This run uses the ASAP7 PDK with modified .lib files. The gates' delay, capacitance and power values were changed, so the results differ from those of the original ASAP7. The other PDK files (.lef, .gds, wire RC) are unchanged.

`config.mk`:
```
export PLATFORM = asap7
export DESIGN_NAME = hazard_ctrl
export DESIGN_NICKNAME = d
export VERILOG_FILES = /design/src/rtl/hazard_ctrl.sv
export SDC_FILE = /design/constraint.sdc
export NUM_CORES = 1
export LEC_CHECK = 0
export BUFFER_PORTS_ARGS = -buffer_cell BUFx2_ASAP7_75t_R
export CELL_PAD_IN_SITES_DETAIL_PLACEMENT = 1
export CELL_PAD_IN_SITES_GLOBAL_PLACEMENT = 2
export CORE_AREA = 2 2 13.9 11.8
export CORNER = TC
export DETAILED_ROUTE_END_ITERATION = 8
export DIE_AREA = 0 0 15.9 13.8
export GPL_TIMING_DRIVEN = 0
export PLACE_DENSITY_LB_ADDON = 0.3
export SYNTH_ARGS = -nofsm -noshare
export SYNTH_HDL_FRONTEND = slang
export SYNTH_SLANG_ARGS = --single-unit
export TC_NLDM_LIB_FILES = /design/modified/asap7sc7p5t_AO_RVT_TT_nldm_211120.lib /design/modified/asap7sc7p5t_INVBUF_RVT_TT_nldm_220122.lib /design/modified/asap7sc7p5t_OA_RVT_TT_nldm_211120.lib /design/modified/asap7sc7p5t_SIMPLE_RVT_TT_nldm_211120.lib /design/modified/asap7sc7p5t_SEQ_RVT_TT_nldm_220123.lib
```
`constraint.sdc`:
```
# times in ps, capacitances in fF
create_clock -name clk -period 422 [get_ports clk]
set_input_delay 21.1 -clock clk [delete_from_list [all_inputs] [get_ports clk]]
set_output_delay 21.1 -clock clk [all_outputs]
set_load 5 [all_outputs]
```
`src/rtl/hazard_ctrl.sv`:
```
// Hazard and stall controller for the five-stage MIPS pipeline. It produces per-register
// hold/flush controls from load-use, branch, mult/div occupancy and data-memory wait states.
module hazard_ctrl #(
    parameter int unsigned MDU_CYCLES   = 32,
    parameter int unsigned CNT_WIDTH    = 6,
    parameter int unsigned RegAddrWidth = 5
) (
    input  logic                    clk,
    input  logic                    rst,
    input  logic                    ReadMem_EX,
    input  logic                    WriteReg_EX,
    input  logic [RegAddrWidth-1:0] dest_EX,
    input  logic [RegAddrWidth-1:0] raddr_1_ID,
    input  logic [RegAddrWidth-1:0] raddr_2_ID,
    input  logic                    use_1_ID,
    input  logic                    use_2_ID,
    input  logic                    branch_taken_ID,
    input  logic                    mdu_start_EX,
    input  logic                    mem_req,
    input  logic                    mem_ready,
    output logic                    hold_PC,
    output logic                    hold_IF_ID,
    output logic                    hold_ID_EX,
    output logic                    hold_EX_MEM,
    output logic                    flush_IF_ID,
    output logic                    flush_ID_EX,
    output logic                    flush_EX_MEM,
    output logic                    flush_MEM_WB,
    output logic                    mdu_done,
    output logic [31:0]             stall_cycles
);

    typedef enum logic {
        RUN  = 1'b0,
        BUSY = 1'b1
    } mdu_state_e;

    localparam logic [CNT_WIDTH-1:0] CNT_LOAD = CNT_WIDTH'(MDU_CYCLES - 1);

    mdu_state_e           state_q, state_d;
    logic [CNT_WIDTH-1:0] cnt_q, cnt_d;
    logic [31:0]          stall_cycles_q, stall_cycles_d;

    logic ms;
    logic lu;
    logic md;

    always_comb begin
        ms = mem_req & ~mem_ready;
        lu = ReadMem_EX & WriteReg_EX & (dest_EX != '0) &
             ((use_1_ID & (dest_EX == raddr_1_ID)) |
              (use_2_ID & (dest_EX == raddr_2_ID)));
        md = ((state_q == RUN) & mdu_start_EX) |
             ((state_q == BUSY) & (cnt_q != '0));
    end

    // MDU occupancy: the counter keeps running under a memory stall, but completion waits for it.
    always_comb begin
        state_d  = state_q;
        cnt_d    = cnt_q;
        mdu_done = 1'b0;
        case (state_q)
            RUN: begin
                if (mdu_start_EX && !ms) begin
                    state_d = BUSY;
                    cnt_d   = CNT_LOAD;
                end
            end
            BUSY: begin
                if (cnt_q != '0) begin
                    cnt_d = cnt_q - 1'b1;
                end else if (!ms) begin
                    mdu_done = ~rst;
                    state_d  = RUN;
                end
            end
            default: begin
                state_d = RUN;
                cnt_d   = '0;
            end
        endcase
    end

    always_comb begin
        hold_PC      = 1'b0;
        hold_IF_ID   = 1'b0;
        hold_ID_EX   = 1'b0;
        hold_EX_MEM  = 1'b0;
        flush_IF_ID  = 1'b0;
        flush_ID_EX  = 1'b0;
        flush_EX_MEM = 1'b0;
        flush_MEM_WB = 1'b0;
        if (rst) begin
            flush_IF_ID  = 1'b1;
            flush_ID_EX  = 1'b1;
            flush_EX_MEM = 1'b1;
            flush_MEM_WB = 1'b1;
        end else if (ms) begin
            hold_PC      = 1'b1;
            hold_IF_ID   = 1'b1;
            hold_ID_EX   = 1'b1;
            hold_EX_MEM  = 1'b1;
            flush_MEM_WB = 1'b1;
        end else if (md) begin
            hold_PC      = 1'b1;
            hold_IF_ID   = 1'b1;
            hold_ID_EX   = 1'b1;
            flush_EX_MEM = 1'b1;
        end else if (lu) begin
            hold_PC     = 1'b1;
            hold_IF_ID  = 1'b1;
            flush_ID_EX = 1'b1;
        end else if (branch_taken_ID) begin
            flush_IF_ID = 1'b1;
        end
    end

    always_comb begin
        stall_cycles_d = stall_cycles_q + {31'd0, hold_PC};
        stall_cycles   = stall_cycles_q;
    end

    always_ff @(posedge clk) begin
        if (rst) begin
            state_q        <= RUN;
            cnt_q          <= '0;
            stall_cycles_q <= '0;
        end else begin
            state_q        <= state_d;
            cnt_q          <= cnt_d;
            stall_cycles_q <= stall_cycles_d;
        end
    end

endmodule

```
`asap7_excerpts/config.mk`:
```
# Excerpt of asap7/config.mk
# A value set with ?= is a default, which the design's own settings replace.
export DONT_USE_CELLS          = *x1p*_ASAP7* *xp*_ASAP7*
export DONT_USE_CELLS          += SDF* ICG*
export IO_PLACER_H             ?= M4
export IO_PLACER_V             ?= M5
export PLACE_DENSITY ?= 0.60
export MIN_ROUTING_LAYER       ?= M2
export MIN_CLK_ROUTING_LAYER   ?= M4
export MAX_ROUTING_LAYER       ?= M7
```
`asap7_excerpts/tech.lef`:
```
# Excerpt of asap7/lef/asap7_tech_1x_201209.lef
LAYER M2
  TYPE ROUTING ;
  DIRECTION HORIZONTAL ;
  WIDTH 0.018 ;
  PITCH 0.045 0.036 ;
END M2
LAYER M3
  TYPE ROUTING ;
  DIRECTION VERTICAL ;
  PITCH 0.036 ;
  WIDTH 0.018 ;
END M3
LAYER M4
  TYPE ROUTING ;
  DIRECTION HORIZONTAL ;
  PITCH 0.048 ;
  WIDTH 0.024 ;
END M4
LAYER M5
  TYPE ROUTING ;
  DIRECTION VERTICAL ;
  PITCH 0.048 ;
  WIDTH 0.024 ;
END M5
LAYER M6
  TYPE ROUTING ;
  DIRECTION HORIZONTAL ;
  PITCH 0.064 ;
  WIDTH 0.032 ;
END M6
LAYER M7
  TYPE ROUTING ;
  DIRECTION VERTICAL ;
  PITCH 0.064 ;
  WIDTH 0.032 ;
  TYPE ROUTING ;
  DIRECTION VERTICAL ;
END M7
# Excerpt of asap7/lef/asap7sc7p5t_28_R_1x_220121a.lef
SITE asap7sc7p5t
  CLASS CORE ;
  SIZE 0.054 BY 0.270 ;
END asap7sc7p5t
```
`asap7_excerpts/setRC.tcl`:
```
# Excerpt of asap7/setRC.tcl
# kohm/um and fF/um, for estimates until the routed wires are extracted.
set_layer_rc -layer M2 -resistance 4.62311E-02 -capacitance 1.84542E-01
set_layer_rc -layer M3 -resistance 3.63251E-02 -capacitance 1.53955E-01
set_layer_rc -layer M4 -resistance 2.03083E-02 -capacitance 1.89434E-01
set_layer_rc -layer M5 -resistance 1.93005E-02 -capacitance 1.71593E-01
set_layer_rc -layer M6 -resistance 1.18619E-02 -capacitance 1.76146E-01
set_layer_rc -layer M7 -resistance 1.25311E-02 -capacitance 1.47030E-01
set_wire_rc -signal -resistance 3.23151E-02 -capacitance 1.73323E-01
set_wire_rc -clock -resistance 5.13971E-02 -capacitance 1.44549E-01
```
`asap7_excerpts/modified/cells.lib`:
```
/* modified .lib: these are not the original PDK's values */
/* An excerpt, not the whole library; the values are the modified ones that the flow read. It holds,
   for a selection of cell families, the type with the most instances after synthesis (run 1). It
   also covers part of the worst setup path after synthesis (run 1). Delay tables are given for some
   arcs of that path, cut to the rows and columns near its slews and loads. The other tables are
   samples, cut to their first index points. Units and nominal conditions, the same in each file,
   are given once. Everything else is left out. */
/* /design/modified/asap7sc7p5t_AO_RVT_TT_nldm_211120.lib (modified) */
library (asap7sc7p5t_AO_RVT_TT_nldm_211120) {
  delay_model : table_lookup;
  capacitive_load_unit (1,ff);
  leakage_power_unit : "1pW";
  time_unit : "1ps";
  voltage_unit : "1V";
  nom_voltage : 0.7;
  lu_table_template (delay_template_7x7_x1) {
    variable_1 : input_net_transition;
    variable_2 : total_output_net_capacitance;
  }
  power_lut_template (power_template_7x7_x1) {
    variable_1 : input_transition_time;
    variable_2 : total_output_net_capacitance;
  }
  cell (AO21x1_ASAP7_75t_R) {
    area : 0.08748;
    leakage_power () {
      value : 121.333;
    }
    pin (Y) {
      direction : output;
      function : "(A1 * A2) + (B)";
      timing () {
        related_pin : "A1";
        timing_sense : positive_unate;
        timing_type : combinational;
        cell_rise (delay_template_7x7_x1) {
          index_1 ("5, 10");
          index_2 ("0.72, 1.44");
          values ( \
            "27.4305, 32.8143", \
            "29.2531, 34.6344" \
          );
        }
      }
      internal_power () {
        related_pin : "B";
        when : "(!A1 * !A2)";
        rise_power (power_template_7x7_x1) {
          index_1 ("5, 10");
          index_2 ("0.72, 1.44, 2.88");
          values ( \
            "0.0808576, 0.0841008, 0.086756", \
            "0.0775296, 0.0805896, 0.0833424" \
          );
        }
      }
    }
    pin (A1) {
      direction : input;
      capacitance : 0.750634;
    }
    pin (A2) {
      direction : input;
      capacitance : 0.769527;
    }
    pin (B) {
      direction : input;
      capacitance : 0.770495;
    }
  }
}
/* /design/modified/asap7sc7p5t_INVBUF_RVT_TT_nldm_220122.lib (modified) */
library (asap7sc7p5t_INVBUF_RVT_TT_nldm_211120) {
  lu_table_template (delay_template_7x7_x1) {
    variable_1 : input_net_transition;
    variable_2 : total_output_net_capacitance;
  }
  power_lut_template (power_template_7x7_x1) {
    variable_1 : input_transition_time;
    variable_2 : total_output_net_capacitance;
  }
  cell (BUFx2_ASAP7_75t_R) {
    area : 0.0729;
    leakage_power () {
      value : 75.0343;
    }
    pin (Y) {
      direction : output;
      function : "A";
    }
    pin (A) {
      direction : input;
      capacitance : 0.518251;
    }
  }
  cell (BUFx6f_ASAP7_75t_R) {
    area : 0.1458;
    pin (Y) {
      direction : output;
      function : "A";
      timing () {
        related_pin : "A";
        timing_sense : positive_unate;
        timing_type : combinational;
        cell_rise (delay_template_7x7_x1) {
          index_1 ("5, 10, 20");
          index_2 ("2.88, 5.76");
          values ( \
            "19.0956, 22.2435", \
            "21.3459, 24.4873", \
            "25.6432, 28.7719" \
          );
        }
      }
    }
    pin (A) {
      direction : input;
      capacitance : 1.16678;
    }
  }
  cell (INVx1_ASAP7_75t_R) {
    area : 0.04374;
    leakage_power () {
      value : 57.8094;
    }
    pin (Y) {
      direction : output;
      function : "!A";
      timing () {
        related_pin : "A";
        timing_sense : negative_unate;
        timing_type : combinational;
        cell_rise (delay_template_7x7_x1) {
          index_1 ("5, 10, 20");
          index_2 ("0.72, 1.44");
          values ( \
            "9.4628, 13.4825", \
            "11.9181, 15.9138", \
            "15.8827, 20.918" \
          );
        }
      }
      internal_power () {
        related_pin : "A";
        rise_power (power_template_7x7_x1) {
          index_1 ("5, 10, 20");
          index_2 ("0.72, 1.44");
          values ( \
            "0.142244, 0.145966", \
            "0.135997, 0.139508", \
            "0.133807, 0.136027" \
          );
        }
      }
    }
    pin (A) {
      direction : input;
      capacitance : 0.644725;
    }
  }
}
/* /design/modified/asap7sc7p5t_OA_RVT_TT_nldm_211120.lib (modified) */
library (asap7sc7p5t_OA_RVT_TT_nldm_211120) {
  lu_table_template (delay_template_7x7_x1) {
    variable_1 : input_net_transition;
    variable_2 : total_output_net_capacitance;
  }
  cell (OA211x2_ASAP7_75t_R) {
    area : 0.11664;
    leakage_power () {
      value : 120.419;
    }
    pin (Y) {
      direction : output;
      function : "(A1 * B * C) + (A2 * B * C)";
      timing () {
        related_pin : "A2";
        timing_sense : positive_unate;
        timing_type : combinational;
        cell_rise (delay_template_7x7_x1) {
          index_1 ("10, 20");
          index_2 ("1.44, 2.88");
          values ( \
            "29.3685, 33.8787", \
            "32.6898, 37.2339" \
          );
        }
      }
    }
    pin (A1) {
      direction : input;
      capacitance : 0.453926;
    }
    pin (A2) {
      direction : input;
      capacitance : 0.480724;
    }
    pin (B) {
      direction : input;
      capacitance : 0.366245;
    }
    pin (C) {
      direction : input;
      capacitance : 0.376142;
    }
  }
}
/* /design/modified/asap7sc7p5t_SIMPLE_RVT_TT_nldm_211120.lib (modified) */
library (asap7sc7p5t_SIMPLE_RVT_TT_nldm_211120) {
  lu_table_template (delay_template_7x7_x1) {
    variable_1 : input_net_transition;
    variable_2 : total_output_net_capacitance;
  }
  cell (AND3x1_ASAP7_75t_R) {
    area : 0.08748;
    leakage_power () {
      value : 70.532;
    }
    pin (Y) {
      direction : output;
      function : "(A * B * C)";
    }
    pin (A) {
      direction : input;
      capacitance : 0.648731;
    }
    pin (B) {
      direction : input;
      capacitance : 0.608317;
    }
    pin (C) {
      direction : input;
      capacitance : 0.607519;
    }
  }
  cell (AND3x4_ASAP7_75t_R) {
    area : 0.20412;
    pin (Y) {
      direction : output;
      function : "(A * B * C)";
      timing () {
        related_pin : "C";
        timing_sense : positive_unate;
        timing_type : combinational;
        cell_rise (delay_template_7x7_x1) {
          index_1 ("10, 20, 40");
          index_2 ("2.88, 5.76");
          values ( \
            "34.7453, 39.783", \
            "37.1428, 42.1623", \
            "41.115, 46.1726" \
          );
        }
      }
    }
    pin (A) {
      direction : input;
      capacitance : 1.0944;
    }
    pin (B) {
      direction : input;
      capacitance : 1.04813;
    }
    pin (C) {
      direction : input;
      capacitance : 1.08327;
    }
  }
  cell (NAND2x1_ASAP7_75t_R) {
    area : 0.08748;
    leakage_power () {
      value : 52.9166;
    }
    pin (Y) {
      direction : output;
      function : "(!A) + (!B)";
      timing () {
        related_pin : "A";
        timing_sense : negative_unate;
        timing_type : combinational;
        cell_rise (delay_template_7x7_x1) {
          index_1 ("5, 10");
          index_2 ("0.72, 1.44, 2.88");
          values ( \
            "11.5186, 14.8088, 21.2263", \
            "13.4227, 16.8209, 23.217" \
          );
        }
      }
    }
    pin (A) {
      direction : input;
      capacitance : 1.0694;
    }
    pin (B) {
      direction : input;
      capacitance : 1.06956;
    }
  }
  cell (NOR2x1_ASAP7_75t_R) {
    area : 0.08748;
    leakage_power () {
      value : 52.5202;
    }
    pin (Y) {
      direction : output;
      function : "(!A * !B)";
    }
    pin (A) {
      direction : input;
      capacitance : 1.33181;
    }
    pin (B) {
      direction : input;
      capacitance : 1.35285;
    }
  }
  cell (NOR2x2_ASAP7_75t_R) {
    area : 0.1458;
    pin (Y) {
      direction : output;
      function : "(!A * !B)";
      timing () {
        related_pin : "B";
        timing_sense : negative_unate;
        timing_type : combinational;
        cell_rise (delay_template_7x7_x1) {
          index_1 ("10, 20, 40, 80");
          index_2 ("2.88, 5.76, 11.52");
          values ( \
            "17.2504, 24.9905, 40.1073", \
            "21.4534, 29.1955, 44.4309", \
            "27.4642, 37.4517, 53.1143", \
            "35.5521, 49.1362, 69.7357" \
          );
        }
      }
    }
    pin (A) {
      direction : input;
      capacitance : 2.56795;
    }
    pin (B) {
      direction : input;
      capacitance : 2.7276;
    }
  }
  cell (OR3x1_ASAP7_75t_R) {
    area : 0.08748;
    pin (Y) {
      direction : output;
      function : "(A) + (B) + (C)";
      timing () {
        related_pin : "C";
        timing_sense : positive_unate;
        timing_type : combinational;
        cell_fall (delay_template_7x7_x1) {
          index_1 ("40, 80");
          index_2 ("1.44, 2.88, 5.76");
          values ( \
            "44.2492, 51.1108, 62.9179", \
            "50.4991, 57.599, 69.6112" \
          );
        }
      }
    }
    pin (A) {
      direction : input;
      capacitance : 0.786707;
    }
    pin (B) {
      direction : input;
      capacitance : 0.735572;
    }
    pin (C) {
      direction : input;
      capacitance : 0.735953;
    }
  }
  cell (OR4x1_ASAP7_75t_R) {
    area : 0.10206;
    leakage_power () {
      value : 85.2738;
    }
    pin (Y) {
      direction : output;
      function : "(A) + (B) + (C) + (D)";
    }
    pin (A) {
      direction : input;
      capacitance : 0.792913;
    }
    pin (B) {
      direction : input;
      capacitance : 0.733967;
    }
    pin (C) {
      direction : input;
      capacitance : 0.728543;
    }
    pin (D) {
      direction : input;
      capacitance : 0.754419;
    }
  }
  cell (OR5x1_ASAP7_75t_R) {
    area : 0.11664;
    pin (Y) {
      direction : output;
      function : "(A) + (B) + (C) + (D) + (E)";
      timing () {
        related_pin : "D";
        timing_sense : positive_unate;
        timing_type : combinational;
        cell_fall (delay_template_7x7_x1) {
          index_1 ("40, 80");
          index_2 ("2.88, 5.76");
          values ( \
            "72.6715, 86.3099", \
            "79.2775, 93.0682" \
          );
        }
      }
    }
    pin (A) {
      direction : input;
      capacitance : 0.687159;
    }
    pin (B) {
      direction : input;
      capacitance : 0.624657;
    }
    pin (C) {
      direction : input;
      capacitance : 0.622448;
    }
    pin (D) {
      direction : input;
      capacitance : 0.623286;
    }
    pin (E) {
      direction : input;
      capacitance : 0.672906;
    }
  }
  cell (XNOR2x2_ASAP7_75t_R) {
    area : 0.16038;
    leakage_power () {
      value : 191.595;
    }
    pin (Y) {
      direction : output;
      function : "(A * B) + (!A * !B)";
      timing () {
        related_pin : "A";
        timing_sense : positive_unate;
        timing_type : combinational;
        when : "B";
        cell_rise (delay_template_7x7_x1) {
          index_1 ("5, 10");
          index_2 ("1.44, 2.88");
          values ( \
            "30.8349, 36.0387", \
            "32.4606, 37.6638" \
          );
        }
      }
    }
    pin (A) {
      direction : input;
      capacitance : 1.25472;
    }
    pin (B) {
      direction : input;
      capacitance : 1.21305;
    }
  }
}
/* /design/modified/asap7sc7p5t_SEQ_RVT_TT_nldm_220123.lib (modified) */
library (asap7sc7p5t_SEQ_RVT_TT_nldm_220123) {
  lu_table_template (delay_template_7x7) {
    variable_1 : input_net_transition;
    variable_2 : total_output_net_capacitance;
  }
  power_lut_template (passive_power_template_7x1) {
    variable_1 : input_transition_time;
  }
  cell (DFFHQNx1_ASAP7_75t_R) {
    area : 0.2916;
    leakage_power () {
      value : 121.761;
    }
    pin (QN) {
      direction : output;
      function : "IQN";
      timing () {
        related_pin : "CLK";
        timing_sense : non_unate;
        timing_type : rising_edge;
        cell_fall (delay_template_7x7) {
          index_1 ("5, 10");
          index_2 ("2.88, 5.76");
          values ( \
            "64.2499, 77.7946", \
            "66.1446, 79.6897" \
          );
        }
      }
    }
    pin (CLK) {
      direction : input;
      capacitance : 0.52221;
      internal_power () {
        when : "(!D * !QN)";
        fall_power (passive_power_template_7x1) {
          index_1 ("5, 10, 20");
          values ( \
            "0.866494, 0.861312, 0.852404" \
          );
        }
      }
    }
    pin (D) {
      direction : input;
      capacitance : 0.614704;
    }
    ff (IQN,IQNN) {
      clocked_on : "CLK";
      next_state : "!D";
    }
  }
}
```
The following results are with the modified .lib, not the original.
== Yosys cells after proc, flatten, opt, wreduce, memory -nomap -nowiden ==
Index checks and enable logic that the tools add are counted.
W data, S select, Z words.
Storage, ports and cells
  register bits: 39
  word-level logic and storage cells: 56
Cells by class
  add/sub/neg operators: 2
  equal/unequal tests: 4
  muxes and demuxes: 29
  bitwise operators: 13
  reduce and logical (&&, ||, !) cells: 5
Operators by type and width (count)
  $add A32 B1 Y32: 1
  $mux W1: 25
  $mux W6: 2
  $pmux W6 S2: 1
  $eq A5 B5 Y1: 2
  $and A1 B1 Y1: 8
  $reduce_bool A6 Y1: 1
  $sub A6 B1 Y6 const B: 1
  $reduce_bool A5 Y1: 1
  $ne A2 B1 Y1 const B: 2
  $not A1 Y1: 3
  $or A1 B1 Y1: 2
  $pmux W1 S2: 1
  $reduce_and A2 Y1: 1
  $logic_and A1 B1 Y1: 1
  $logic_not A1 Y1: 1

== Logic depth before layout (Yosys ltp) ==
Gate-level depths: netlist (run 1).
  depth after elaboration: 9
  mapped depth: 10
  mapped depth without buffers: 7

== Worst setup path before layout (run 1) ==
OpenSTA, ideal clock, no wires.
  path kind: reg-to-reg
  start: register stall_cycles_q[8], in the netlist stall_cycles[8]
  end: register stall_cycles_q[30], in the netlist stall_cycles[30]
  library setup time: 16.5 ps
  data arrival time: 453.6 ps
  data required time: 405.5 ps
  path slack: -48.0 ps
  cell stages (with the launch flop): 9
  period minus slack after synthesis: 470.0 ps
  path through: DFFHQNx1 > OR5x1 > OR3x1 > OR3x2 > OR5x2 > NOR2x2 > AND3x4 > OA211x2 > BUFx6f
On the way
  word-level cells in the longest chain between the ends: 1
RTL lines
  start, declared: line 42  | logic [31:0] stall_cycles_q, stall_cycles_d;
  start signal, assigned: line 131  | stall_cycles_q <= stall_cycles_d;
  $add A32 B1 Y32: line 119  | stall_cycles_d = stall_cycles_q + {31'd0, hold_PC};
No other way between the ends.
A chain may end at the register's enable or synchronous reset.

== Worst setup path in the final report (run 1) ==
  start: register cnt_q[2]
  end: register stall_cycles_q[17], in the netlist stall_cycles[17]
On the way
  word-level cells in the longest chain between the ends: 7
RTL lines
  start, declared: line 41  | logic [CNT_WIDTH-1:0] cnt_q, cnt_d;
  start signal, assigned: line 130  | cnt_q <= cnt_d;
  $reduce_bool A6 Y1: line 54  | ((state_q == BUSY) & (cnt_q != '0));
  $and A1 B1 Y1: line 54
  $or A1 B1 Y1: line 53  | md = ((state_q == RUN) & mdu_start_EX) |
  $mux W1: line 104  | end else if (md) begin
  $mux W1: line 98  | end else if (ms) begin
  $mux W1: line 93  | if (rst) begin
  $add A32 B1 Y32: line 119
No other way between the ends.

== Cells and area after synthesis (run 1), for the excerpt's cell types ==
Instances and area
  INVx1: count 52, area 2.274 µm²
  DFFHQNx1: count 39, area 11.372 µm²
  AO21x1: count 21, area 1.837 µm²
  OR4x1: count 17, area 1.735 µm²
  BUFx2: count 17, area 1.239 µm²
  AND3x1: count 16, area 1.400 µm²
  OA211x2: count 13, area 1.516 µm²
  OR3x1: count 12, area 1.050 µm²
  XNOR2x2: count 11, area 1.764 µm²
  NOR2x1: count 7, area 0.612 µm²
  NAND2x1: count 5, area 0.437 µm²
  OR5x1: count 3, area 0.350 µm²
  BUFx6f: count 2, area 0.292 µm²
  AND3x4: count 1, area 0.204 µm²
  NOR2x2: count 1, area 0.146 µm²
  types not in the excerpt (21): count 56, area 6.955 µm²
  total: count 273, area 33.184 µm²

== Worst setup path after synthesis (run 1), arc by arc ==
OpenSTA, ideal clock, no wires.
Start of the path
  path kind: reg-to-reg
  clock arrival at the launching flip-flop: 0.0 ps
Arcs
  DFFHQNx1: arc CLK -> QN, transitions rise -> fall, input slew 0.0 ps, fanout 4, load 3.21 fF, arc delay 63.9 ps
  OR5x1: arc D -> Y, transitions fall -> fall, input slew 40.4 ps, fanout 4, load 3.59 fF, arc delay 76.1 ps
  OR3x1: arc C -> Y, transitions fall -> fall, input slew 41.8 ps, fanout 3, load 2.71 fF, arc delay 50.6 ps
  OR3x2: arc B -> Y, transitions fall -> fall, input slew 29.3 ps, fanout 8, load 6.41 fF, arc delay 59.9 ps
  OR5x2: arc C -> Y, transitions fall -> fall, input slew 36.6 ps, fanout 5, load 5.14 fF, arc delay 81.9 ps
  NOR2x2: arc B -> Y, transitions fall -> rise, input slew 38.9 ps, fanout 3, load 3.58 fF, arc delay 29.6 ps
  AND3x4: arc C -> Y, transitions rise -> rise, input slew 36.9 ps, fanout 2, load 2.11 fF, arc delay 39.2 ps
  OA211x2: arc A2 -> Y, transitions rise -> rise, input slew 17.8 ps, fanout 1, load 1.17 fF, arc delay 31.1 ps
  BUFx6f: arc A -> Y, transitions rise -> rise, input slew 15.8 ps, fanout 1, load 0.61 fF, arc delay 21.4 ps
End of the path
  data arrival time: 453.6 ps
  data required time: 405.5 ps
  path slack: -48.0 ps

The following results are with the modified .lib, not the original.
==> results of run 1 <==
[state kept, by name (all words and copies together), names as in the netlist]
register      count
cnt_q             6
stall_cycles     32
state_q           1
[timing repair]
action	4_1_cts	5_1_grt
hold buffers	2	0
cloned	0	0
pin swaps	14	13
setup buffers	23	8
endpoints found under the hold margin	2	0
gates resized for setup	8	5
endpoints found under the setup margin	31	30
[layout make-up]
class                      instances  share of cell area
timing repair buffer              98              0.1821
tap                               70             0.04551
clock buffer                       8             0.02796
buffer                            19             0.03674
multi-input combinational        159              0.4002
inverter                          53             0.05364
sequential                        39              0.2539
[metrics by stage]
stage               area [um2]  setup WS, ps  hold slack (ps)
detailed placement       40.39        -71.43            71.84
CTS                      44.08        -13.92            6.198
global route             44.85        -21.81            6.158
floorplan                33.61        -43.47            44.62
finish                   44.85        -9.746            6.302
global placement         40.39        -71.13            72.02
[logic make-up after synthesis]
family / after synthesis / synth area share
AND/OR/NAND/NOR: 85 / 0.2513
buffers and inverters: 75 / 0.1252
AO/OA/AOI/OAI: 63 / 0.2276
flip-flops: 39 / 0.3427
XOR/XNOR: 11 / 0.05316
[worst paths after layout]
path	endpoint	slack, ps	cells after the start
hold reg to reg	cnt_q[5]	83	2
setup / recovery	stall_cycles[17]	-10	9
setup reg to reg	stall_cycles[17]	-10	9
hold / removal	stall_cycles[1]	6	4
[power breakdown]
part	switching (mW)	internal, mW
clock network	0.0418	0.0822
logic	0.0270	0.0381
registers	0.00371	0.171
total	0.0725	0.291
[worst max-delay path: cells and delay by family, from the launching register on]
family          cells  cell delay, ps
compound gates      3             135
buf+inv             2              66
flops               1              68
simple gates        4             144
[per-layer routing]
metal / wire [um] / GRT usage / vias to the layer above
M4: 115 / 0.03810 / 33
M7: 0 / 0 / -
M2: 359 / 0.1055 / 1463
M1: - / - / 1133
M5: 21 / 0.01085 / 0
M3: 399 / 0.09268 / 130
M6: 0 / 0 / 0
[placed cells by master (no fill, tap or decap), types with 2 or more instances in the layout]
cell                  instances
AOI221x1_ASAP7_75t_R          5
INVx1_ASAP7_75t_R            50
AND4x1_ASAP7_75t_R            6
AOI21x1_ASAP7_75t_R           6
OR2x2_ASAP7_75t_R             4
AND3x1_ASAP7_75t_R           16
DFFHQNx1_ASAP7_75t_R         38
AO21x1_ASAP7_75t_R           20
OA21x2_ASAP7_75t_R            7
BUFx4_ASAP7_75t_R             6
XNOR2x2_ASAP7_75t_R          11
NAND2x1_ASAP7_75t_R           5
AND3x4_ASAP7_75t_R            2
BUFx3_ASAP7_75t_R            28
AND2x2_ASAP7_75t_R            6
NOR2x1_ASAP7_75t_R            7
OR4x1_ASAP7_75t_R            17
INVx2_ASAP7_75t_R             2
BUFx6f_ASAP7_75t_R           12
OAI21x1_ASAP7_75t_R           5
NOR3x1_ASAP7_75t_R            2
BUFx2_ASAP7_75t_R            77
BUFx16f_ASAP7_75t_R           2
AOI211x1_ASAP7_75t_R          2
OA211x2_ASAP7_75t_R          13
OR5x1_ASAP7_75t_R             3
OR3x1_ASAP7_75t_R            12
==> impl_results.html, run 1 <==
<table>
<tr><th>Metric</th><th>Value</th></tr>
<tr><th colspan="2">Outcome</th></tr>
<tr><td>Status</td><td>finished, violations left</td></tr>
<tr><td>Failing checks</td><td>negative setup slack</td></tr>
<tr><th colspan="2">Timing</th></tr>
<tr><td>Slew of the pin with the lowest slew margin</td><td>96.37 ps</td></tr>
<tr><td>Final-report setup violation count</td><td>11</td></tr>
<tr><td>Maximum clock rate</td><td>2316 MHz</td></tr>
<tr><td>RSZ-0062 raised after global routing</td><td>true</td></tr>
<tr><td>Final count of pins violating max slew</td><td>0</td></tr>
<tr><td>Worst slew margin relative to its limit</td><td>0.6988</td></tr>
<tr><td>Final worst slack</td><td>-9.746 ps</td></tr>
<tr><td>Share of the cycle needed by the critical path after routing</td><td>1.023</td></tr>
<tr><td>Crit path time final</td><td>431.7 ps</td></tr>
<tr><td>Worst-case clock skew</td><td>5.210 ps</td></tr>
<tr><td>Final hold vios</td><td>0</td></tr>
<tr><td>Post-route setup TNS</td><td>-66.87 ps</td></tr>
<tr><th colspan="2">Routing</th></tr>
<tr><td>Antenna violation net count after detailed routing</td><td>0</td></tr>
<tr><td>Via count normalized by instance count</td><td>6.186</td></tr>
<tr><td>Detailed-route wire length per cell</td><td>2.009 um</td></tr>
<tr><td>Number of DRC markers after the initial detailed-route iteration</td><td>53</td></tr>
<tr><td>Number of remaining DRC errors</td><td>0</td></tr>
<tr><td>Total wire length</td><td>896 um</td></tr>
<tr><td>Number of optimization iterations in the first detailed-route pass</td><td>4</td></tr>
<tr><td>Number of vias in the routed layout</td><td>2759</td></tr>
<tr><th colspan="2">Cells and area</th></tr>
<tr><td>Register area</td><td>11.39 um2</td></tr>
<tr><td>Fraction of final layout cells sized beyond drive strength 1</td><td>0.4814</td></tr>
<tr><td>Area taken by multi-input logic gates</td><td>17.95 um2</td></tr>
<tr><td>Core Util, Final</td><td>0.4013</td></tr>
<tr><td>Final cell count without fillers</td><td>446</td></tr>
<tr><td>Diodes inserted</td><td>0</td></tr>
<tr><td>Total of fill cells in the finished design</td><td>745</td></tr>
<tr><td>Synth-to-layout area growth</td><td>35.15%</td></tr>
<tr><td>Number of nets in the layout</td><td>400</td></tr>
<tr><th colspan="2">Clocking</th></tr>
<tr><td>Max H-tree Level</td><td>2</td></tr>
<tr><td>Clock-pin slew on the worst setup and hold paths</td><td>33 ps</td></tr>
<tr><td>Max Buffers Root-to-Sink</td><td>2</td></tr>
<tr><td>Insertion delay of the later-clocked pin in the worst-skew pair</td><td>78 ps</td></tr>
<tr><td>Inserted Clock Buffers</td><td>5</td></tr>
<tr><td>CTS tree</td><td>done</td></tr>
<tr><td>CTS Root Buffer Type</td><td>BUFx4_ASAP7_75t_R</td></tr>
<tr><td>Clock sink total</td><td>39</td></tr>
<tr><th colspan="2">Worst setup path</th></tr>
<tr><td>Crit path DAT</td><td>490 ps</td></tr>
<tr><td>First element of the critical path</td><td>cnt_q[2]</td></tr>
<tr><td>CP endpoint kind</td><td>register</td></tr>
<tr><td>Maximum single-stage delay on the critical path</td><td>68 ps</td></tr>
<tr><td>Worst path required time</td><td>480 ps</td></tr>
<tr><td>Worst Path Class, Setup</td><td>register to register</td></tr>
<tr><td>Start of the worst register-to-register path</td><td>cnt_q[2]</td></tr>
<tr><td>Worst path cell trace</td><td>AND3x4, AND5x2, AO21x2, BUFx6f, AND2x4, AO211x2, BUFx6f, OR4x1, AOI211x1</td></tr>
<tr><td>Peak fanout along the critical path</td><td>5</td></tr>
<tr><td>Critical Path Slowest Stage Cell</td><td>DFFHQNx1_ASAP7_75t_R</td></tr>
<tr><td>Most common cell on crit path</td><td>BUFx6f_ASAP7_75t_R</td></tr>
<tr><td>Type of origin of the critical path</td><td>register</td></tr>
<tr><th colspan="2">Yosys</th></tr>
<tr><td>Nets in the synthesized netlist</td><td>298</td></tr>
<tr><td>Average cell area after synthesis</td><td>0.1216 um2</td></tr>
<tr><td>Sequential element share of the synthesized area</td><td>0.3427</td></tr>
<tr><td>Cell with the most instances after synthesis</td><td>INVx1_ASAP7_75t_R</td></tr>
<tr><td>Portion of synthesized cell area occupied by the leading cell type</td><td>0.3427</td></tr>
<tr><td>Leading register cell type out of synthesis</td><td>DFFHQNx1_ASAP7_75t_R</td></tr>
<tr><td>Register bit total from synthesis</td><td>39</td></tr>
<tr><td>Dominant cells by area after synthesis</td><td>DFFHQNx1_ASAP7_75t_R, INVx1_ASAP7_75t_R, AO21x1_ASAP7_75t_R, XNOR2x2_ASAP7_75t_R, OR4x1_ASAP7_75t_R</td></tr>
<tr><td>Number of warnings issued by yosys</td><td>1</td></tr>
<tr><td>Combined area of all synthesized cells</td><td>33.18 um2</td></tr>
<tr><td>Post-synthesis instance total</td><td>273</td></tr>
<tr><td>List of most frequent post-synthesis cells</td><td>INVx1_ASAP7_75t_R, DFFHQNx1_ASAP7_75t_R, AO21x1_ASAP7_75t_R, BUFx2_ASAP7_75t_R, OR4x1_ASAP7_75t_R</td></tr>
<tr><td>Share of flip-flops with an asynchronous set or reset</td><td>0</td></tr>
<tr><td>Biggest area consumer among synthesized cells</td><td>DFFHQNx1_ASAP7_75t_R</td></tr>
<tr><td>Number of distinct library cells after synthesis</td><td>36</td></tr>
<tr><th colspan="2">GRT</th></tr>
<tr><td>Maximum number of pins on one net before global-route repair</td><td>13</td></tr>
<tr><td>Global router's overall resource usage</td><td>0.05022</td></tr>
<tr><td>Global route overflow</td><td>0</td></tr>
<tr><td>First-pass GRT wire length</td><td>1.405 mm</td></tr>
<tr><td>Via count of the first global-routing pass</td><td>2730</td></tr>
<tr><th colspan="2">Place</th></tr>
<tr><td>HPWL Detailed</td><td>690.1 um</td></tr>
<tr><td>GPL Wtd Cong</td><td>0.5224</td></tr>
<tr><td>Post-placement cell count</td><td>408</td></tr>
<tr><td>Number of port buffers</td><td>65</td></tr>
<tr><th colspan="2">Floorplanning</th></tr>
<tr><td>Die area</td><td>219.4 um2</td></tr>
<tr><td>Io pins</td><td>66</td></tr>
<tr><td>Overall die height</td><td>13.80 um</td></tr>
<tr><td>Core region area</td><td>111.8 um2</td></tr>
<tr><td>Number of standard-cell rows in the floorplan</td><td>35</td></tr>
<tr><td>Initial standard-cell utilization of the core</td><td>0.2969</td></tr>
<tr><td>Width of the die</td><td>15.90 um</td></tr>
<tr><th colspan="2">Power and ir drop</th></tr>
<tr><td>Leakage power</td><td>30.73 nW</td></tr>
<tr><td>Power, Total</td><td>0.3634 mW</td></tr>
<tr><td>Power Density</td><td>8104 nW/um2</td></tr>
<tr><td>Worst voltage drop across the vdd grid</td><td>1906 uV</td></tr>
<tr><th colspan="2">Run</th></tr>
<tr><td>Max-capacitance violation count</td><td>0</td></tr>
<tr><th colspan="2">Hold path</th></tr>
<tr><td>Hold Path Origin</td><td>rst</td></tr>
<tr><td>Worst hold path class</td><td>input port to register</td></tr>
</table>
Note: power is estimated with default switching activity, not from simulation.
==> run 2, diff against run 1 <==
--- a/config.mk
+++ b/config.mk
@@ -13,8 +13,9 @@
 export DETAILED_ROUTE_END_ITERATION = 8
 export DIE_AREA = 0 0 15.9 13.8
 export GPL_TIMING_DRIVEN = 0
-export PLACE_DENSITY_LB_ADDON = 0.3
+export PLACE_DENSITY_LB_ADDON = 0.08
 export SYNTH_ARGS = -nofsm -noshare
 export SYNTH_HDL_FRONTEND = slang
 export SYNTH_SLANG_ARGS = --single-unit
 export TC_NLDM_LIB_FILES = /design/modified/asap7sc7p5t_AO_RVT_TT_nldm_211120.lib /design/modified/asap7sc7p5t_INVBUF_RVT_TT_nldm_220122.lib /design/modified/asap7sc7p5t_OA_RVT_TT_nldm_211120.lib /design/modified/asap7sc7p5t_SIMPLE_RVT_TT_nldm_211120.lib /design/modified/asap7sc7p5t_SEQ_RVT_TT_nldm_220123.lib
+export TNS_END_PERCENT = 30
The following results are with the modified .lib, not the original.
==> run 2 against run 1 <==
Net effect: the flow still finishes with violations (negative setup slack); sequential share of layout area increased by 0.77 points; count of clock-buffer cells in the layout down 2; register-to-register slack worse by 8 ps; power shrank 12%; die area unchanged; global-route usage rose by 0.067 points; combinational power shrank 3%; clock power shrank 35%; first-iteration DRC count fell by 57%; largest power group unchanged.
==> impl_results.html, run 2 (same netlist as run 1, synthesis figures left out) <==
<table>
<tr><th>Metric</th><th>Value</th></tr>
<tr><th colspan="2">Outcome</th></tr>
<tr><td>Status</td><td>finished, violations left (unchanged)</td></tr>
<tr><td>Failing checks</td><td>negative setup slack (unchanged)</td></tr>
<tr><th colspan="2">Worst setup path</th></tr>
<tr><td>Critical Path Slowest Stage Cell</td><td>DFFHQNx2_ASAP7_75t_R (was DFFHQNx1_ASAP7_75t_R)</td></tr>
<tr><td>Delay-heaviest family, CP</td><td>compound AO/OA/AOI/OAI gates (was simple AND/OR/NAND/NOR gates)</td></tr>
<tr><td>Crit path DAT</td><td>498 ps (was 490 ps)</td></tr>
<tr><td>Worst Path Class, Setup</td><td>register to register (unchanged)</td></tr>
<tr><td>Worst path required time</td><td>481 ps (was 480 ps)</td></tr>
<tr><td>CP endpoint kind</td><td>register (unchanged)</td></tr>
<tr><td>Maximum single-stage delay on the critical path</td><td>87 ps (was 68 ps)</td></tr>
<tr><td>Most common cell on crit path</td><td>BUFx3_ASAP7_75t_R (was BUFx6f_ASAP7_75t_R)</td></tr>
<tr><td>CP Buf/Inv Count</td><td>2 (unchanged)</td></tr>
<tr><td>Worst path cell trace</td><td>AND5x2, AO21x2, BUFx3, AND2x4, AO211x2, BUFx3, OR4x1, AOI221x1 (was AND3x4, AND5x2, AO21x2, BUFx6f, AND2x4, AO211x2, BUFx6f, OR4x1, AOI211x1)</td></tr>
<tr><td>Peak fanout along the critical path</td><td>8 (was 5)</td></tr>
<tr><td>Type of origin of the critical path</td><td>register (unchanged)</td></tr>
<tr><th colspan="2">Floorplanning</th></tr>
<tr><td>Width of the die</td><td>15.90 um (unchanged)</td></tr>
<tr><td>Initial standard-cell utilization of the core</td><td>0.2969 (unchanged)</td></tr>
<tr><td>Die area</td><td>219.4 um2 (unchanged)</td></tr>
<tr><td>Number of standard-cell rows in the floorplan</td><td>35 (unchanged)</td></tr>
<tr><td>Io pins</td><td>66 (unchanged)</td></tr>
<tr><td>Core region area</td><td>111.8 um2 (unchanged)</td></tr>
<tr><td>Overall die height</td><td>13.80 um (unchanged)</td></tr>
<tr><th colspan="2">Power and ir drop</th></tr>
<tr><td>Worst voltage drop across the vdd grid</td><td>1454 uV (was 1906 uV)</td></tr>
<tr><td>Power Density</td><td>7317 nW/um2 (was 8104 nW/um2)</td></tr>
<tr><td>Leakage power</td><td>29.25 nW (was 30.73 nW)</td></tr>
<tr><th colspan="2">Routing</th></tr>
<tr><td>Antenna violation net count after detailed routing</td><td>0 (unchanged)</td></tr>
<tr><td>Number of DRC markers after the initial detailed-route iteration</td><td>23 (was 53)</td></tr>
<tr><td>Number of remaining DRC errors</td><td>0 (unchanged)</td></tr>
<tr><td>Via count normalized by instance count</td><td>6.118 (was 6.186)</td></tr>
<tr><td>Detailed-routed wire length on M3</td><td>416 um (was 399 um)</td></tr>
<tr><td>Detailed-route wire length per cell</td><td>2.064 um (was 2.009 um)</td></tr>
<tr><td>M4 WL</td><td>117 um (was 115 um)</td></tr>
<tr><td>Number of vias in the routed layout</td><td>2692 (was 2759)</td></tr>
<tr><td>Number of optimization iterations in the first detailed-route pass</td><td>3 (was 4)</td></tr>
<tr><td>Total wire length</td><td>908 um (was 896 um)</td></tr>
<tr><td>Length of routed wiring on M2</td><td>353 um (was 359 um)</td></tr>
<tr><th colspan="2">Timing</th></tr>
<tr><td>Worst slew margin relative to its limit</td><td>0.6313 (was 0.6988)</td></tr>
<tr><td>Crit path time final</td><td>439.6 ps (was 431.7 ps)</td></tr>
<tr><td>Final hold vios</td><td>0 (unchanged)</td></tr>
<tr><td>Slew of the pin with the lowest slew margin</td><td>118.0 ps (was 96.37 ps)</td></tr>
<tr><td>Final count of pins violating max slew</td><td>0 (unchanged)</td></tr>
<tr><td>Worst-case clock skew</td><td>5.240 ps (was 5.210 ps)</td></tr>
<tr><td>Final-report setup violation count</td><td>14 (was 11)</td></tr>
<tr><td>RSZ-0062 raised after global routing</td><td>true (unchanged)</td></tr>
<tr><td>Post-route setup TNS</td><td>-124.3 ps (was -66.87 ps)</td></tr>
<tr><td>Share of the cycle needed by the critical path after routing</td><td>1.042 (was 1.023)</td></tr>
<tr><td>Worst Hold Margin</td><td>2.537 ps (was 6.302 ps)</td></tr>
<tr><td>Final worst slack</td><td>-17.60 ps (was -9.746 ps)</td></tr>
<tr><td>Maximum clock rate</td><td>2275 MHz (was 2316 MHz)</td></tr>
<tr><th colspan="2">Clocking</th></tr>
<tr><td>CTS tree</td><td>done (unchanged)</td></tr>
<tr><td>Clock-pin slew on the worst setup and hold paths</td><td>34 ps (was 33 ps)</td></tr>
<tr><td>Max Buffers Root-to-Sink</td><td>2 (unchanged)</td></tr>
<tr><td>Clock sink total</td><td>39 (unchanged)</td></tr>
<tr><td>CTS Root Buffer Type</td><td>BUFx4_ASAP7_75t_R (unchanged)</td></tr>
<tr><td>Max H-tree Level</td><td>2 (unchanged)</td></tr>
<tr><td>Inserted Clock Buffers</td><td>5 (unchanged)</td></tr>
<tr><td>Insertion delay of the later-clocked pin in the worst-skew pair</td><td>76 ps (was 78 ps)</td></tr>
<tr><th colspan="2">GRT</th></tr>
<tr><td>Via count of the first global-routing pass</td><td>2733 (was 2730)</td></tr>
<tr><td>Maximum number of pins on one net before global-route repair</td><td>13 (unchanged)</td></tr>
<tr><td>Global router's overall resource usage</td><td>0.05089 (was 0.05022)</td></tr>
<tr><td>First-pass GRT wire length</td><td>1.414 mm (was 1.405 mm)</td></tr>
<tr><td>Global route overflow</td><td>0 (unchanged)</td></tr>
<tr><th colspan="2">Cells and area</th></tr>
<tr><td>Diodes inserted</td><td>0 (unchanged)</td></tr>
<tr><td>Synth-to-layout area growth</td><td>31.20% (was 35.15%)</td></tr>
<tr><td>Post-layout instance area</td><td>43.54 um2 (was 44.85 um2)</td></tr>
<tr><td>Most used cells in the layout excluding fill and tap cells</td><td>BUFx2_ASAP7_75t_R, INVx1_ASAP7_75t_R, DFFHQNx1_ASAP7_75t_R (unchanged)</td></tr>
<tr><td>Most common cell after layout, fill and taps aside</td><td>BUFx2_ASAP7_75t_R (unchanged)</td></tr>
<tr><td>Fraction of final layout cells sized beyond drive strength 1</td><td>0.4730 (was 0.4814)</td></tr>
<tr><td>Largest register FFs</td><td>32 (unchanged)</td></tr>
<tr><td>Total of fill cells in the finished design</td><td>734 (was 745)</td></tr>
<tr><td>Number of nets in the layout</td><td>394 (was 400)</td></tr>
<tr><th colspan="2">Place</th></tr>
<tr><td>Cell area reported after detailed placement</td><td>40.37 um2 (was 40.39 um2)</td></tr>
<tr><td>GPL Wtd Cong</td><td>0.5163 (was 0.5224)</td></tr>
<tr><td>Number of port buffers</td><td>65 (unchanged)</td></tr>
<tr><td>HPWL Detailed</td><td>702.2 um (was 690.1 um)</td></tr>
<tr><th colspan="2">Hold path</th></tr>
<tr><td>Worst hold path class</td><td>input port to register (unchanged)</td></tr>
<tr><th colspan="2">Run</th></tr>
<tr><td>Max-capacitance violation count</td><td>0 (unchanged)</td></tr>
</table>
==> run 2: cell count changes in the layout (fill, tap and decap cells not counted) <==
cell	delta
BUFx16f_ASAP7_75t_R	-2
BUFx2_ASAP7_75t_R	-3
BUFx3_ASAP7_75t_R	+2
BUFx4f_ASAP7_75t_R	+2
BUFx6f_ASAP7_75t_R	-7
INVx3_ASAP7_75t_R	+1
INVx4_ASAP7_75t_R	+1
==> run 2: metrics by stage <==
stage / setup slack [ps] / util / power, mW / std cells
2_1_floorplan: -43.64 / - / 0.2230 / 273
3_3_place_gp: -69.05 / 0.3613 / 0.2373 / 408
3_5_place_dp: -69.12 / 0.3613 / 0.2372 / 408
4_1_cts: -26.68 / 0.3842 / 0.3201 / 434
5_1_grt: -31.76 / 0.3896 / 0.3268 / 440
6_report: -17.60 / 0.3896 / 0.3186 / 440
==> run 2: area by class of cell <==
class	instances	area (um2)	area share
clock buffer	6	0.6124	0.01407
tap	70	2.041	0.04689
sequential	39	11.39	0.2616
inverter	53	2.406	0.05526
timing repair buffer	93	7.363	0.1691
clock inverter	2	0.1604	0.003684
multi-input combinational	159	17.95	0.4123
buffer	18	1.618	0.03717
==> run 2: timing repair <==
item                                    4_1_cts  5_1_grt
pin swaps                                    22       16
hold buffers                                  1        0
endpoints found under the setup margin       31       30
setup buffers                                19        7
hold endpoints to repair                      1        0
resized for setup                            14        6
gates cloned                                  1        0
==> run 2: final timing paths <==
check | from | to | slack [ps] | cells after the start
setup / recovery | cnt_q[3] | stall_cycles[11] | -18 | 8
hold / removal | mem_req | state_q | 3 | 3
setup reg to reg | cnt_q[3] | stall_cycles[11] | -18 | 8
hold reg to reg | cnt_q[5] | cnt_q[5] | 80 | 2
==> run 2: power breakdown <==
group	switching, mW	internal (mW)	total (mW)
sequential	0.00368	0.171	0.174
clock	0.0417	0.0392	0.0809
combinational	0.0266	0.0368	0.0634
total	0.0719	0.247	0.319
==> run 2: routing by layer <==
metal | GRT usage | share of wire
M7 | 0 | 0
M4 | 0.03755 | 0.13
M5 | 0.01066 | 0.022
M6 | 0 | 0
M3 | 0.09989 | 0.46
M2 | 0.1011 | 0.39
==> run 2: worst register-to-register path, stage by stage, from the launching register on <==
cell and delay [ps]:
DFFHQNx2_ASAP7_75t_R 87, AND5x2_ASAP7_75t_R 52, AO21x2_ASAP7_75t_R 45, BUFx3_ASAP7_75t_R 28, AND2x4_ASAP7_75t_R 26, AO211x2_ASAP7_75t_R 61, BUFx3_ASAP7_75t_R 41, OR4x1_ASAP7_75t_R 52
AOI221x1_ASAP7_75t_R 29
==> run 3, diff against run 2 <==
--- a/config.mk
+++ b/config.mk
@@ -14,6 +14,7 @@
 export DIE_AREA = 0 0 15.9 13.8
 export GPL_TIMING_DRIVEN = 0
 export PLACE_DENSITY_LB_ADDON = 0.08
+export SETUP_SLACK_MARGIN = 10.0
 export SYNTH_ARGS = -nofsm -noshare
 export SYNTH_HDL_FRONTEND = slang
 export SYNTH_SLANG_ARGS = --single-unit
The following results are with the modified .lib, not the original.
==> run 3 against run 2 <==
Net effect: the flow still finishes with violations (negative setup slack); register-to-register slack got worse by 2 ps; die area did not move; via count rose by 4.3%; routed wire length rose by 4.4%; worst hold slack got worse by 0.82 ps; power rose by 1.8%; maximum frequency fell by 0.41%; critical endpoint is now stall_cycles[17].
==> impl_results.html, run 3 (same netlist as run 1, synthesis figures left out) <==
<table>
<tr><th>Metric</th><th>Value</th></tr>
<tr><th colspan="2">Outcome</th></tr>
<tr><td>Status</td><td>finished, violations left (unchanged)</td></tr>
<tr><td>Failing checks</td><td>negative setup slack (unchanged)</td></tr>
<tr><th colspan="2">Cells and area</th></tr>
<tr><td>Most used cells in the layout excluding fill and tap cells</td><td>BUFx2_ASAP7_75t_R, INVx1_ASAP7_75t_R, DFFHQNx1_ASAP7_75t_R (unchanged)</td></tr>
<tr><td>Largest register FFs</td><td>32 (unchanged)</td></tr>
<tr><td>Most common cell after layout, fill and taps aside</td><td>BUFx2_ASAP7_75t_R (unchanged)</td></tr>
<tr><td>Synth-to-layout area growth</td><td>33.08% (was 31.20%)</td></tr>
<tr><td>Fraction of final layout cells sized beyond drive strength 1</td><td>0.4814 (was 0.4730)</td></tr>
<tr><td>Diodes inserted</td><td>0 (unchanged)</td></tr>
<tr><td>Number of nets in the layout</td><td>400 (was 394)</td></tr>
<tr><td>Total of fill cells in the finished design</td><td>762 (was 734)</td></tr>
<tr><th colspan="2">Worst setup path</th></tr>
<tr><td>Peak fanout along the critical path</td><td>8 (unchanged)</td></tr>
<tr><td>Worst-case register-to-register setup slack</td><td>-19 ps (was -18 ps)</td></tr>
<tr><td>Worst flop-to-flop path endpoint</td><td>stall_cycles[17] (was stall_cycles[11])</td></tr>
<tr><td>Worst Path Class, Setup</td><td>register to register (unchanged)</td></tr>
<tr><td>Path depth of the worst reg2reg path</td><td>9 (was 8)</td></tr>
<tr><td>CP endpoint kind</td><td>register (unchanged)</td></tr>
<tr><td>Start of the worst register-to-register path</td><td>cnt_q[2] (was cnt_q[3])</td></tr>
<tr><td>Worst path required time</td><td>480 ps (was 481 ps)</td></tr>
<tr><td>Crit path DAT</td><td>499 ps (was 498 ps)</td></tr>
<tr><td>Type of origin of the critical path</td><td>register (unchanged)</td></tr>
<tr><th colspan="2">Place</th></tr>
<tr><td>GPL Wtd Cong</td><td>0.5318 (was 0.5163)</td></tr>
<tr><td>HPWL Detailed</td><td>709.6 um (was 702.2 um)</td></tr>
<tr><td>Number of port buffers</td><td>65 (unchanged)</td></tr>
<tr><th colspan="2">Clocking</th></tr>
<tr><td>Insertion delay of the later-clocked pin in the worst-skew pair</td><td>77 ps (was 76 ps)</td></tr>
<tr><td>CTS Root Buffer Type</td><td>BUFx4_ASAP7_75t_R (unchanged)</td></tr>
<tr><td>Clock-pin slew on the worst setup and hold paths</td><td>35 ps (was 34 ps)</td></tr>
<tr><td>CTS tree</td><td>done (unchanged)</td></tr>
<tr><td>Max Buffers Root-to-Sink</td><td>2 (unchanged)</td></tr>
<tr><td>Inserted Clock Buffers</td><td>5 (unchanged)</td></tr>
<tr><td>Clock sink total</td><td>39 (unchanged)</td></tr>
<tr><td>Max H-tree Level</td><td>2 (unchanged)</td></tr>
<tr><th colspan="2">Timing</th></tr>
<tr><td>Worst Hold Margin</td><td>1.720 ps (was 2.537 ps)</td></tr>
<tr><td>Worst slew margin relative to its limit</td><td>0.6994 (was 0.6313)</td></tr>
<tr><td>Final worst slack</td><td>-19.43 ps (was -17.60 ps)</td></tr>
<tr><td>Share of the cycle needed by the critical path after routing</td><td>1.046 (was 1.042)</td></tr>
<tr><td>Final-report setup violation count</td><td>15 (was 14)</td></tr>
<tr><td>Final hold vios</td><td>0 (unchanged)</td></tr>
<tr><td>Final count of pins violating max slew</td><td>0 (unchanged)</td></tr>
<tr><td>Maximum clock rate</td><td>2265 MHz (was 2275 MHz)</td></tr>
<tr><td>Worst-case clock skew</td><td>5.398 ps (was 5.240 ps)</td></tr>
<tr><td>Slew of the pin with the lowest slew margin</td><td>96.19 ps (was 118.0 ps)</td></tr>
<tr><td>Post-route setup TNS</td><td>-159.3 ps (was -124.3 ps)</td></tr>
<tr><td>Crit path time final</td><td>441.4 ps (was 439.6 ps)</td></tr>
<tr><td>RSZ-0062 raised after global routing</td><td>true (unchanged)</td></tr>
<tr><th colspan="2">GRT</th></tr>
<tr><td>Global route overflow</td><td>0 (unchanged)</td></tr>
<tr><td>Global router's overall resource usage</td><td>0.05257 (was 0.05089)</td></tr>
<tr><td>Maximum number of pins on one net before global-route repair</td><td>13 (unchanged)</td></tr>
<tr><td>Grt peak-use layer</td><td>M2 (unchanged)</td></tr>
<tr><td>M4 usage</td><td>0.03719 (was 0.03755)</td></tr>
<tr><td>M3 capacity usage during global routing</td><td>0.09921 (was 0.09989)</td></tr>
<tr><td>Via count of the first global-routing pass</td><td>2826 (was 2733)</td></tr>
<tr><td>First-pass GRT wire length</td><td>1.460 mm (was 1.414 mm)</td></tr>
<tr><td>Global-route M2 utilization</td><td>0.1074 (was 0.1011)</td></tr>
<tr><th colspan="2">Routing</th></tr>
<tr><td>Antenna violation net count after detailed routing</td><td>0 (unchanged)</td></tr>
<tr><td>Number of vias in the routed layout</td><td>2807 (was 2692)</td></tr>
<tr><td>Number of remaining DRC errors</td><td>0 (unchanged)</td></tr>
<tr><td>Via count normalized by instance count</td><td>6.294 (was 6.118)</td></tr>
<tr><td>Number of optimization iterations in the first detailed-route pass</td><td>2 (was 3)</td></tr>
<tr><td>Total wire length</td><td>948 um (was 908 um)</td></tr>
<tr><td>Number of DRC markers after the initial detailed-route iteration</td><td>46 (was 23)</td></tr>
<tr><td>Detailed-route wire length per cell</td><td>2.126 um (was 2.064 um)</td></tr>
<tr><th colspan="2">Floorplanning</th></tr>
<tr><td>Die area</td><td>219.4 um2 (unchanged)</td></tr>
<tr><td>Core region area</td><td>111.8 um2 (unchanged)</td></tr>
<tr><td>Number of standard-cell rows in the floorplan</td><td>35 (unchanged)</td></tr>
<tr><td>Initial standard-cell utilization of the core</td><td>0.2969 (unchanged)</td></tr>
<tr><td>Width of the die</td><td>15.90 um (unchanged)</td></tr>
<tr><td>Io pins</td><td>66 (unchanged)</td></tr>
<tr><td>Overall die height</td><td>13.80 um (unchanged)</td></tr>
<tr><th colspan="2">Hold path</th></tr>
<tr><td>Endpoint of the worst hold path</td><td>state_q (unchanged)</td></tr>
<tr><td>Hold Path Origin</td><td>mem_req (unchanged)</td></tr>
<tr><td>Hold-critical path depth</td><td>3 (unchanged)</td></tr>
<tr><td>Worst hold path class</td><td>input port to register (unchanged)</td></tr>
<tr><th colspan="2">Power and ir drop</th></tr>
<tr><td>Leakage power</td><td>29.79 nW (was 29.25 nW)</td></tr>
<tr><td>Worst voltage drop across the vdd grid</td><td>1526 uV (was 1454 uV)</td></tr>
<tr><td>Power Density</td><td>7343 nW/um2 (was 7317 nW/um2)</td></tr>
<tr><td>Power, Total</td><td>0.3243 mW (was 0.3186 mW)</td></tr>
<tr><th colspan="2">Run</th></tr>
<tr><td>Max-capacitance violation count</td><td>0 (unchanged)</td></tr>
</table>
run 3: cell types whose count changed in the layout (fill, tap and decap cells not counted):
cell                previous run  this run
BUFx3_ASAP7_75t_R             30        36
BUFx6f_ASAP7_75t_R             5         7
BUFx2_ASAP7_75t_R             74        73
BUFx4f_ASAP7_75t_R             2         1
run 3: worst max-delay path by stage:
| stage | startpoint | to |
|---|---|---|
| 3_3_place_gp | stall_cycles[5] | stall_cycles[30] |
| 5_1_grt | cnt_q[2] | stall_cycles[17] |
| 4_1_cts | cnt_q[0] | stall_cycles[15] |
| 2_1_floorplan | stall_cycles[5] | stall_cycles[30] |
| 6_report | cnt_q[2] | stall_cycles[17] |
| 3_5_place_dp | stall_cycles[7] | stall_cycles[30] |
run 3: repair_timing:
action / CTS / global route
pin swaps: 18 / 8
setup endpoints to repair: 35 / 33
setup buffers: 24 / 9
resized for setup: 16 / 0
hold buffers: 1 / 0
hold endpoints to repair: 1 / 0
cloned: 1 / 0
run 3: worst max-delay path, stage by stage (launching register included):
cell and delay (ps):
DFFHQNx1_ASAP7_75t_R 70, AND3x4_ASAP7_75t_R 44, AND5x2_ASAP7_75t_R 28, AO21x2_ASAP7_75t_R 45, BUFx3_ASAP7_75t_R 29, AND2x4_ASAP7_75t_R 24, AO211x2_ASAP7_75t_R 59, BUFx3_ASAP7_75t_R 41
OR4x1_ASAP7_75t_R 53, AOI211x1_ASAP7_75t_R 29
run 3: report_power, final:
| part | switching (mW) | internal [mW] | total (mW) |
|---|---|---|---|
| Clock | 0.0429 | 0.0392 | 0.0821 |
| Combinational | 0.0275 | 0.0403 | 0.0678 |
| Sequential | 0.00375 | 0.171 | 0.174 |
run 3: cell type report:
cell class | count | area, um2 | area share
clock inverters | 2 | 0.1604 | 0.003632
repair buffers | 100 | 7.990 | 0.1809
flip-flops and latches | 39 | 11.39 | 0.2578
well taps | 70 | 2.041 | 0.04622
inverters | 53 | 2.406 | 0.05447
multi-input cells | 159 | 17.95 | 0.4064
clock buffers | 6 | 0.6124 | 0.01387
plain buffers | 17 | 1.618 | 0.03665
run 3: metal layers:
layer / routed length (um) / share of wire
M2: 375 / 0.40
M4: 111 / 0.12
M3: 431 / 0.45
M6: 0 / 0
M7: 0 / 0
M5: 29 / 0.031
run 3: metrics by stage:
step	setup slack [ps]	util	cell area, um2	instances
floorplan	-43.51	-	33.67	273
global placement	-69.31	0.3619	40.44	408
finish	-19.43	0.3952	44.16	446
global route	-30.08	0.3952	44.16	446
CTS	-20.26	0.3889	43.46	438
detailed placement	-68.25	0.3619	40.44	408
